==> config.mk <==
export PLATFORM = asap7
export DESIGN_NAME = easy_axi_ar_arb
export DESIGN_NICKNAME = d
export VERILOG_FILES = /design/src/rtl/easy_axi_ar_arb.sv
export SDC_FILE = /design/constraint.sdc
export NUM_CORES = 1
export LEC_CHECK = 0
export ABC_AREA = 1
export BUFFER_PORTS_ARGS = -buffer_cell BUFx2_ASAP7_75t_R
export CORE_UTILIZATION = 51
export CORNER = BC
export DETAILED_ROUTE_END_ITERATION = 16
export PLACE_DENSITY = 0.83
export SYNTH_ARGS = -nofsm -noshare
export SYNTH_HDL_FRONTEND = slang
export SYNTH_SLANG_ARGS = --single-unit
==> constraint.sdc <==
# times in ps, capacitances in fF
create_clock -name clk -period 350 [get_ports clk]
set_clock_uncertainty 10 [all_clocks]
set_input_delay 35 -clock clk [delete_from_list [all_inputs] [get_ports clk]]
set_output_delay 35 -clock clk [all_outputs]
set_load 5 [all_outputs]
==> src/rtl/easy_axi_ar_arb.sv <==
// easy_axi_ar_arb
//   Round-robin arbiter sharing one downstream AXI AR channel among N_MST
//   upstream masters. The winning request is captured in a single output
//   register slot; the winner index is prepended to ARID so read responses
//   can be routed back. Sustains one AR transfer per cycle.
//
// Ports
//   clk, rst_n          clock, asynchronous active-low reset
//   s_arvalid/arready   per-master AR handshake (bit i = master i)
//   s_arid, s_araddr    per-master ARID / ARADDR, master i at [i*W +: W]
//   m_arvalid/arready   downstream AR handshake (m_arvalid registered)
//   m_arid              {winner index, winner ARID}, registered
//   m_araddr            winner ARADDR, registered
module easy_axi_ar_arb #(
    parameter int N_MST  = 4,
    parameter int IDX_W  = 2,
    parameter int ID_W   = 4,
    parameter int ADDR_W = 16
) (
    input  logic                      clk,
    input  logic                      rst_n,
    input  logic [N_MST-1:0]          s_arvalid,
    output logic [N_MST-1:0]          s_arready,
    input  logic [N_MST*ID_W-1:0]     s_arid,
    input  logic [N_MST*ADDR_W-1:0]   s_araddr,
    output logic                      m_arvalid,
    input  logic                      m_arready,
    output logic [IDX_W+ID_W-1:0]     m_arid,
    output logic [ADDR_W-1:0]         m_araddr
);

    logic [IDX_W-1:0] ptr;
    logic [IDX_W-1:0] win;
    logic [IDX_W-1:0] ptr_nxt;
    logic             any;
    logic             free;

    // Slot can take a new request when empty or being drained this cycle.
    assign free = ~m_arvalid | m_arready;

    // Search ptr, ptr+1, ... wrapping at N_MST (not 2^IDX_W); first valid wins.
    always_comb begin
        int               cand;
        logic [IDX_W-1:0] cidx;
        win = '0;
        any = 1'b0;
        for (int k = 0; k < N_MST; k++) begin
            cand = int'(ptr) + k;
            if (cand >= N_MST) cand = cand - N_MST;
            cidx = cand[IDX_W-1:0];
            if (!any && s_arvalid[cidx]) begin
                any = 1'b1;
                win = cidx;
            end
        end
    end

    always_comb begin
        s_arready = '0;
        if (any && free) s_arready[win] = 1'b1;
    end

    assign ptr_nxt = (win == IDX_W'(N_MST - 1)) ? '0 : win + 1'b1;

    always_ff @(posedge clk or negedge rst_n) begin
        if (!rst_n) begin
            m_arvalid <= 1'b0;
            m_arid    <= '0;
            m_araddr  <= '0;
            ptr       <= '0;
        end else if (free) begin
            if (any) begin
                // Accept (possibly while draining): reload slot, no bubble.
                m_arvalid <= 1'b1;
                m_arid    <= {win, s_arid[win*ID_W +: ID_W]};
                m_araddr  <= s_araddr[win*ADDR_W +: ADDR_W];
                ptr       <= ptr_nxt;
            end else begin
                // Drain with nothing to replace it; payload holds.
                m_arvalid <= 1'b0;
            end
        end
    end

endmodule

==> Word-level counts from Yosys, hierarchy flattened <==
Cells that the tools add are included.
{ "word_totals": {"reg_bits": 25, "in_bits": 87, "word_cells": 61} }
{ "classes": {"add_sub_neg": 8, "magnitude_cmp": 10, "n_eq_ne": 1, "shift": 2, "mux": 25, "bitwise_logic": 2, "n_reduce_logical": 9} }
{ "op_table": {"columns": ["op", "n"], "rows": [
  ["64-bit by 7-bit indexed part select with 16-bit output", 1],
  ["2-bit 2-to-1 mux", 9],
  ["16-bit by 5-bit indexed part select with 4-bit output", 1],
  ["2-bit by 3-bit less-than comparator with 1-bit output, second input constant", 5],
  ["1-bit 2-to-1 mux", 10],
  ["3-bit >= comparator, second input constant", 3],
  ["1-bit binary-select mux with 2-bit select", 4],
  ["2-bit by 1-bit subtractor with 2-bit output, second input constant", 4],
  ["2-bit by 2-bit adder with 3-bit output, second input constant", 2],
  ["1-bit logical AND", 5],
  ["4-bit 2-to-1 mux", 1],
  ["2-bit by 1-bit adder with 3-bit output, second input constant", 1],
  ["2-bit by 3-bit >= comparator with 1-bit output, second input constant", 1],
  ["1-bit zero test", 3],
  ["2-bit by 1-bit adder with 2-bit output, second input constant", 1],
  ["1-bit demux with 2-bit select", 1],
  ["2-bit == test, second input constant", 1],
  ["2-bit by 1-bit >= comparator with 1-bit output, second input constant", 1],
  ["2-bit AND reduction", 1],
  ["1-bit inverter", 1],
  ["1-bit bitwise OR", 1]
]} }

==> Logic depth before layout (Yosys ltp) <==
Gate-level depths: netlist of run 1.
{ "logic_depth": {"depth_word": 19, "mapped_depth": 14, "depth_no_buf": 13} }

==> Worst setup path before layout of run 1 <==
Ideal clock, no wire load.
{ "synth_timing": {"path_type": "flip-flop to output port", "start": "reg ptr[0]", "end": "out s_arready[0]", "arrival_time_ps": 245.1, "required_ps": 305.0, "setup_slack_ps": 59.9, "stages_incl_launch_ff": 11, "path_cell_list": "DFFASRHQNx1 -> BUFx6f -> XNOR2x1 -> NAND2x1 -> NAND2x2 -> AOI21x1 -> NAND2x2 -> NAND2x2 -> BUFx2 -> AND2x2 -> AND3x1"} }
{ "synth_between": {"elab_chain_len": 19} }
{ "synth_rtl": {"columns": ["item", "line", "source"], "rows": [
  ["start: declaration", "32", "logic [IDX_W-1:0] ptr;"],
  ["start signal: assignment", "77", "ptr <= ptr_nxt;"],
  ["parallel branches: the longest is 18 deep, another holds 2-bit by 1-bit adder with 3-bit output", null, null],
  ["4-bit 2-to-1 mux *", "60", "if (any && free) s_arready[win] = 1'b1;"],
  ["end: declaration", "23", "output logic [N_MST-1:0] s_arready,"]
]} }
Mark *: on every way between the ends. The select of a mux whose other input is x is not followed.

==> Worst setup path in the final report of run 1 <==
{ "layout_timing": {"start": "reg ptr[0]", "end": "out s_arready[1]"} }
Same word-level chain as after synthesis.

==> summary.txt, run 1 <==
outcome - finished, final reports clean
Starting Density - 0.5194
Yosys top cell area share - 0.2588
worst-skew pair later-pin latency - 37 ps
worst path cell trace - BUFx3 -> NAND2x1 -> NAND2x2 -> NOR2x1 -> NAND2x1 -> AND2x4 -> INVx5 -> NOR2x2 -> NAND2x1 -> INVx1 -> BUFx2
Yosys reg bits - 25
CTS Buffer Depth - 2
Area Growth Syn to Fin - 29.42%
DIE WIDTH - 10.47 um
Synth Warn # - 1
crit end category - primary output
final setup vio count - 0
routed vias - 3073
vias per cell - 5.898
xor and xnor area share after synthesis - 0.009156
Mapped Cells - 324
ant diodes - 0
fill cell count - 431
hpwl dp - 682.9 um
Fin. Hold Viols - 0
area of the multi-input gates - 23.17 sq um
count of pins over their slew limit - 0
Fin Hold WS - 1.919 ps
FF+latch area - 9.477 sq um
Clock H-tree levels - 1
largest stage delay on the critical path - 50 ps
Adder-Cell Fraction of Synth Area - 0
CP Class - flop to primary output
crit path DAT - 300 ps
layout cell share with drive strength beyond 1 - 0.3420
Avg Cell Area, Syn - 0.1130 sq um
most frequent cell on the critical path - NAND2x1
Yosys cell types - 22
TritonCTS Buffers - 3
wire length per cell - 1.587 um
nets@finish - 547
worst slew pin tran - 94.83 ps
complex-gate fraction of the synthesized area - 0.2898
Die Y - 10.47 um
Worst Setup Start Kind - flop
fmax - 2900 MHz
critical path fanouts, max - 24
drt first pass iters - 3
grt total ovfl - 0
RSZ-0062 raised after global routing - yes
DRC viols - 0
Tcrit/Tclk final - 0.9851
Seq/Total Area, Yosys - 0.2588
I/O pins - 114
Post-DRT Antenna Nets - 0
simple-gate portion of the synthesized area - 0.3336
DIE AREA - 109.7 sq um
vias in the first global route - 3220
MaxCap Viol Count - 0
CTS tree - done
clk slew on worst S/H paths - 32 ps
core area - 70.51 sq um
Final GP Congestion - 0.5608
Cell Rows - 31
Slew HR - 0.7037
largest family of logic cells by synthesized area - simple AND/OR/NAND/NOR gates
Synth area leader - DFFASRHQNx1
root buffer cell - BUFx2
Req. time, crit path - 305 ps
CTS sink cnt - 25
final critical-path required period - 344.8 ps
count of input and output buffers - 113
Worst Hold Class - input pin to flop
CP max stage cell - DFFASRHQNx1
total track usage - 0.09564
Initial DRC Count - 47
drt total wl - 827 um
synthesized area - 36.63 sq um
first-pass GRT wire length - 1386 um
top post-synthesis cells by area - DFFASRHQNx1 (26%), AOI21x1 (20%), NAND2x1 (15%)
largest net degree at the start of global routing - 33
[registers in the layout (all words and copies together) (netlist names)]
register / flops
m_arvalid: 1
m_araddr: 16
ptr: 2
m_arid: 6
[critical path, delay by kind of cell (launching register included)]
kind	cells	cell delay [ps]
and+or+nand+nor	7	121
buffers and inverters	4	75
DFF	1	50
[synthesized netlist by cell type, drive strengths merged]
cell type	instances
XOR2	1
AND2	16
AO21	12
NAND2	68
BUF	15
INV	55
TIEHI	1
OAI21	16
NOR2	36
XNOR2	1
AOI21	64
AO31	1
AND3	13
DFFASRHQN	25
[routing by layer]
layer | routed length [um] | vias up | share of wire | track usage
M7 | 0 | - | 0 | 0
M6 | 0 | 0 | 0 | 0
M5 | 65 | 0 | 0.079 | 0.04321
M4 | 72 | 70 | 0.087 | 0.02682
M3 | 431 | 189 | 0.52 | 0.2145
M2 | 258 | 1564 | 0.31 | 0.1789
M1 | - | 1250 | - | -
[timing repair]
item / 4_1_cts / 5_1_grt
hold buffers: 1 / 0
setup buffers: 0 / 2
endpoints found under the setup margin: 0 / 3
gates resized for setup: 0 / 4
endpoints found under the hold margin: 25 / 0
[cell type report]
class,count,share of cell area
multi-input combinational,228,0.4888
sequential,25,0.1999
timing repair buffer,122,0.1901
inverter,55,0.05383
tap,62,0.03814
tie,25,0.02307
clock buffer,4,0.006152
[placed cells by master (no fill, tap or decap), drive strengths merged]
cell type and count:
AO31 1, BUF 126, NOR2 36, AND3 13, DFFASRHQN 25, XNOR2 1
OAI21 16, AOI21 64, XOR2 1, INV 55, TIEHI 25, NAND2 68
AO21 12, AND2 16
[stage by stage]
stage	setup slack, ps	utilization	instance area, sq um	instances	TNS, ps
after floorplan	59.91	-	37.67	348	0
after global placement	39.83	0.6638	46.80	514	0
after detailed placement	32.50	0.6638	46.80	514	0
after CTS	0.6055	0.6689	47.17	519	0
after global routing	-2.961	0.6723	47.40	521	-2.961
final	5.222	0.6723	47.40	521	0
[logic make-up (layout without fill, tap and decap cells)]
| family | count (synthesis) | in the layout |
|---|---|---|
| AO/OA/AOI/OAI | 93 | 93 |
| other | 1 | 25 |
| AND/OR/NAND/NOR | 133 | 133 |
| buffers and inverters | 70 | 181 |
| flip-flops | 25 | 25 |
| XOR/XNOR | 2 | 2 |
[worst paths after layout]
path	depth (start not counted)	start	slack (ps)	to
worst max-delay path	11	ptr[0]	5	s_arready[1]
worst min-delay path	3	m_arready	2	m_arvalid
worst max register to register	13	ptr[0]	30	m_araddr[4]
worst min register to register	3	m_araddr[4]	39	m_araddr[4]
max in group asynchronous	2	rst_n	303	m_arid[1]
min in group asynchronous	2	rst_n	4	m_araddr[9]
Power of run 1 is not shown: default switching activity piles up to over one toggle a cycle in this logic, so the estimate is an artifact.
==> run 2, diff against run 1 <==
Settings changed: CORE_UTILIZATION 51 to 52, CTS_BUF_LIST set to BUFx8_ASAP7_75t_R, MAX_ROUTING_LAYER set to M5, PLACE_DENSITY 0.83 to 0.84.
==> run 2 against run 1 <==
Compared with the run above:
- wire length decreased by 1.8%
- design area increased by 0.92%
- final cell count decreased by 0.19%
- sequential share of layout area decreased by 0.18 points
- setup slack improved by 4.9 ps
- fmax increased by 1.4%
- first-iteration DRC count increased by 91%
- via count decreased by 0.20%
- critical path depth unchanged
- die area decreased by 1.6%
- flip-flop and latch count unchanged
- critical endpoint is now s_arready[2]
- register-to-register slack improved by 26 ps
- critical path type unchanged
==> summary.txt, run 2 (synthesized netlist as in run 1, its figures left out) <==
M2 wire length - 284 um
Die Y - 10.39 um
drt first pass iters - 3
vias in the first global route - 3133
final setup vio count - 0
Fin. Hold Viols - 0
worst slew pin tran - 113.2 ps
Area Growth Syn to Fin - 30.61%
M3 wire length - 380 um
Final GP Congestion - 0.6115
Starting Density - 0.5437
FF+latch area - 9.477 sq um
Req. time, crit path - 305 ps
Cell Rows - 30
Largest register FFs - 16
routed vias - 3067
most common cell after layout, fill and taps aside - BUFx2
DIE WIDTH - 10.39 um
Finished Core Util - 0.7102
largest stage delay on the critical path - 50 ps
wire length per cell - 1.562 um
Slew HR - 0.6463
Reg with most FFs - m_araddr
crit end category - primary output
grt total ovfl - 0
Fin Hold WS - 6.937 ps
layout cell share with drive strength beyond 1 - 0.3435
Worst Setup Start Kind - flop
most frequent cells in the layout - BUFx2 (114), AOI21x1 (64), NAND2x1 (61)
vias per cell - 5.898
critical path fanouts, max - 10
TritonCTS Buffers - 3
first-pass GRT wire length - 1358 um
Clock H-tree levels - 1
CTS Buffer Depth - 2
fmax - 2942 MHz
clk slew on worst S/H paths - 14 ps
Layout Cells excl Fill - 520
CTS tree - done
total track usage - 0.1236
nets@finish - 548
Post-DRT Antenna Nets - 0
setup TNS - 0 ps
ant diodes - 0
crit path DAT - 295 ps
CTS sink cnt - 25
Tcrit/Tclk final - 0.9711
Initial DRC Count - 90
core area - 67.36 sq um
area of the multi-input gates - 23.17 sq um
Top Registers - m_araddr x16, m_arid x6, ptr x2
RSZ-0062 raised after global routing - no
drt total wl - 812 um
root buffer cell - BUFx8
hpwl dp - 669.4 um
Worst Hold Class - input pin to flop
worst path cell trace - BUFx3 -> NAND2x1 -> NAND2x2 -> NOR2x1 -> OAI21x1 -> NOR2x1 -> AOI21x1 -> NAND2x2 -> NAND2x2 -> NOR2x2 -> BUFx2
MaxCap Viol Count - 0
DP Cell Count - 513
fill cell count - 403
CP max stage cell - DFFASRHQNx1
final critical-path required period - 339.9 ps
most frequent cell on the critical path - NAND2x2
CP Class - flop to primary output
count of pins over their slew limit - 0
DIE AREA - 108.0 sq um
I/O pins - 114
largest net degree at the start of global routing - 33
count of input and output buffers - 113
worst-skew pair later-pin latency - 35 ps
DRC viols - 0
M4 Routed Length - 70 um
outcome - finished, final reports clean
[run 2: stage by stage]
stage | worst slack (ps) | area (sq um)
floorplan | 59.91 | 37.67
global placement | 36.43 | 46.95
detailed placement | 31.44 | 46.95
CTS | 2.459 | 47.66
global route | 1.022 | 47.84
finish | 10.12 | 47.84
[run 2: worst max-delay path: cells and delay by family (launching register included)]
kind | cells | cell delay (ps)
and+or+nand+nor | 7 | 131
DFF | 1 | 50
buffers and inverters | 2 | 48
AOI/OAI and AO/OA | 2 | 25
[run 2: final timing paths]
check	start	endpoint	slack [ps]	cells past startpoint
max	ptr[0]	s_arready[2]	10	11
min	m_arready	m_arvalid	7	3
max reg2reg	ptr[0]	m_araddr[8]	56	12
min reg2reg	m_araddr[12]	m_araddr[12]	39	3
max in group asynchronous	rst_n	ptr[1]	298	2
min in group asynchronous	rst_n	m_araddr[3]	9	2
[run 2: layout make-up]
type / count / area share
sequential: 25 / 0.1981
inverter: 55 / 0.05273
multi-input combinational: 228 / 0.4843
clock inverter: 1 / 0.001829
tie: 25 / 0.02286
tap: 60 / 0.03657
clock buffer: 3 / 0.01097
timing repair buffer: 123 / 0.1926
[run 2: timing repair]
item	4_1_cts	5_1_grt
setup buffers	1	1
pin swaps	0	1
endpoints found under the setup margin	2	3
hold buffers	0	1
resized for setup	1	1
hold endpoints to repair	0	1
[run 2: layer usage]
layer | vias up | track usage | part of all wire
M2 | 1531 | 0.2009 | 0.35
M1 | 1254 | - | -
M6 | 0 | - | 0
M4 | 75 | 0.02624 | 0.086
M3 | 207 | 0.1832 | 0.47
M5 | 0 | 0.05650 | 0.095
M7 | - | - | 0
Power of run 2 is left out for the same reason.
==> run 3, diff against run 2 <==
Settings changed: CORE_ASPECT_RATIO set to 0.8, CORE_UTILIZATION 52 to 50, PLACE_DENSITY 0.84 to 0.82.
==> run 3 against run 2 <==
Compared with the run above:
- the run now ends with negative hold slack unresolved
- final cell count decreased by 1.5%
- flip-flop and latch count unchanged
- via count rose by 2.1%
- utilization fell by 5.1 points
- sequential share of layout area increased by 0.20 points
- design area decreased by 1.0%
- register-to-register slack got worse by 22 ps
- setup slack got worse by 6.6 ps
- hold slack worse by 8.5 ps
- clock-buffer cell count stayed put
- critical path depth shrank 2
==> summary.txt, run 3 (synthesized netlist as in run 1, its figures left out) <==
first-pass GRT wire length - 1432 um
worst slew pin tran - 108.5 ps
CTS tree - done
count of pins over their slew limit - 0
nets@finish - 544
DIE AREA - 111.7 sq um
Worst Setup Start Kind - flop
largest net degree at the start of global routing - 33
FF+latch area - 9.477 sq um
CTS Hold Bufs - 0
Reg with most FFs - m_araddr
Post-CTS Setup Repair Bufs - 0
RSZ-0062 raised after global routing - no
DP Area - 46.69 sq um
Fin Hold WS - -1.563 ps
fmax - 2886 MHz
TritonCTS Buffers - 3
MaxCap Viol Count - 0
grt total ovfl - 0
worst slack, placed - 39.90 ps
Crit. Startpoint - ptr[0]
worst setup margin - 3.475 ps
area of the multi-input gates - 23.17 sq um
crit end category - primary output
CTS sink cnt - 25
Worst Hold Class - input pin to async pin
CTS Buffer Depth - 2
total track usage - 0.1290
reg-to-reg critical path endpoint - m_araddr[13]
most common cell after layout, fill and taps aside - BUFx2
final critical-path required period - 346.5 ps
fill cell count - 438
CP Class - flop to primary output
reg-to-reg startpoint - ptr[0]
final instance area - 47.36 sq um
DRC viols - 0
most frequent cells in the layout - BUFx2 (113), AOI21x1 (64), NAND2x1 (61)
root buffer cell - BUFx8
drt first pass iters - 3
Slew HR - 0.6611
wire length per cell - 1.729 um
setup TNS - 0 ps
Clock H-tree levels - 1
hpwl dp - 722.2 um
Initial DRC Count - 20
crit path DAT - 302 ps
Top Registers - m_araddr x16, m_arid x6, ptr x2
Tcrit/Tclk final - 0.9901
final setup vio count - 0
outcome - finished, violations left
Final GP Congestion - 0.5920
core area - 71.85 sq um
routed vias - 3131
DIE WIDTH - 11.57 um
post-CTS sizing - 1
drt total wl - 885 um
Die Y - 9.654 um
vias per cell - 6.115
Starting Density - 0.5097
Fin. Hold Viols - 1
Post-DRT Antenna Nets - 0
flop2flop setup slack - 34 ps
worst-skew pair later-pin latency - 35 ps
Area Growth Syn to Fin - 29.30%
Largest register FFs - 16
r2r worst-path depth - 11
ant diodes - 0
critical path fanouts, max - 24
Cell Rows - 28
clk slew on worst S/H paths - 15 ps
Finished Core Util - 0.6591
Req. time, crit path - 305 ps
I/O pins - 114
count of input and output buffers - 113
vias in the first global route - 3145
layout cell share with drive strength beyond 1 - 0.3377
failing checks - negative hold slack
run 3: routing by layer:
layer  track usage  vias up  routed length, um
M7               -        -                  0
M5         0.02457        0                 40
M6               -        0                  0
M2          0.2398     1623                354
M4         0.02852       44                104
M3          0.1891      220                384
M1               -     1244                  -
run 3: worst max-delay path, stage by stage (launching register included):
cell and delay (ps):
DFFASRHQNx1 46, BUFx3 27, NAND2x1 23, NAND2x2 11, NOR2x1 18, NAND2x1 12
AND2x4 27, NAND2x2 45, NOR2x2 14, BUFx2 22
run 3: layout make-up:
cell class | instances | share of cell area
multi-input combinational | 228 | 0.4892
sequential | 25 | 0.2001
timing repair buffer | 119 | 0.1863
inverter | 55 | 0.05388
tap | 56 | 0.03448
tie | 25 | 0.02309
clock buffer | 3 | 0.01108
clock inverter | 1 | 0.001847
run 3: worst max path at each step:
stage,end,slack (ps),cells past startpoint
4_1_cts,s_arready[1],9,11
3_3_place_gp,m_araddr[13],43,11
6_report,s_arready[2],3,9
3_5_place_dp,s_arready[1],40,11
5_1_grt,s_arready[1],1,11
2_1_floorplan,s_arready[0],60,10
run 3: through the flow:
step	hold WS [ps]	std cells
after floorplan	8.097	348
after global placement	38.20	508
after detailed placement	38.54	508
after CTS	0.7604	512
after global routing	1.652	512
final	-1.563	512
Power of run 3 is left out for the same reason.
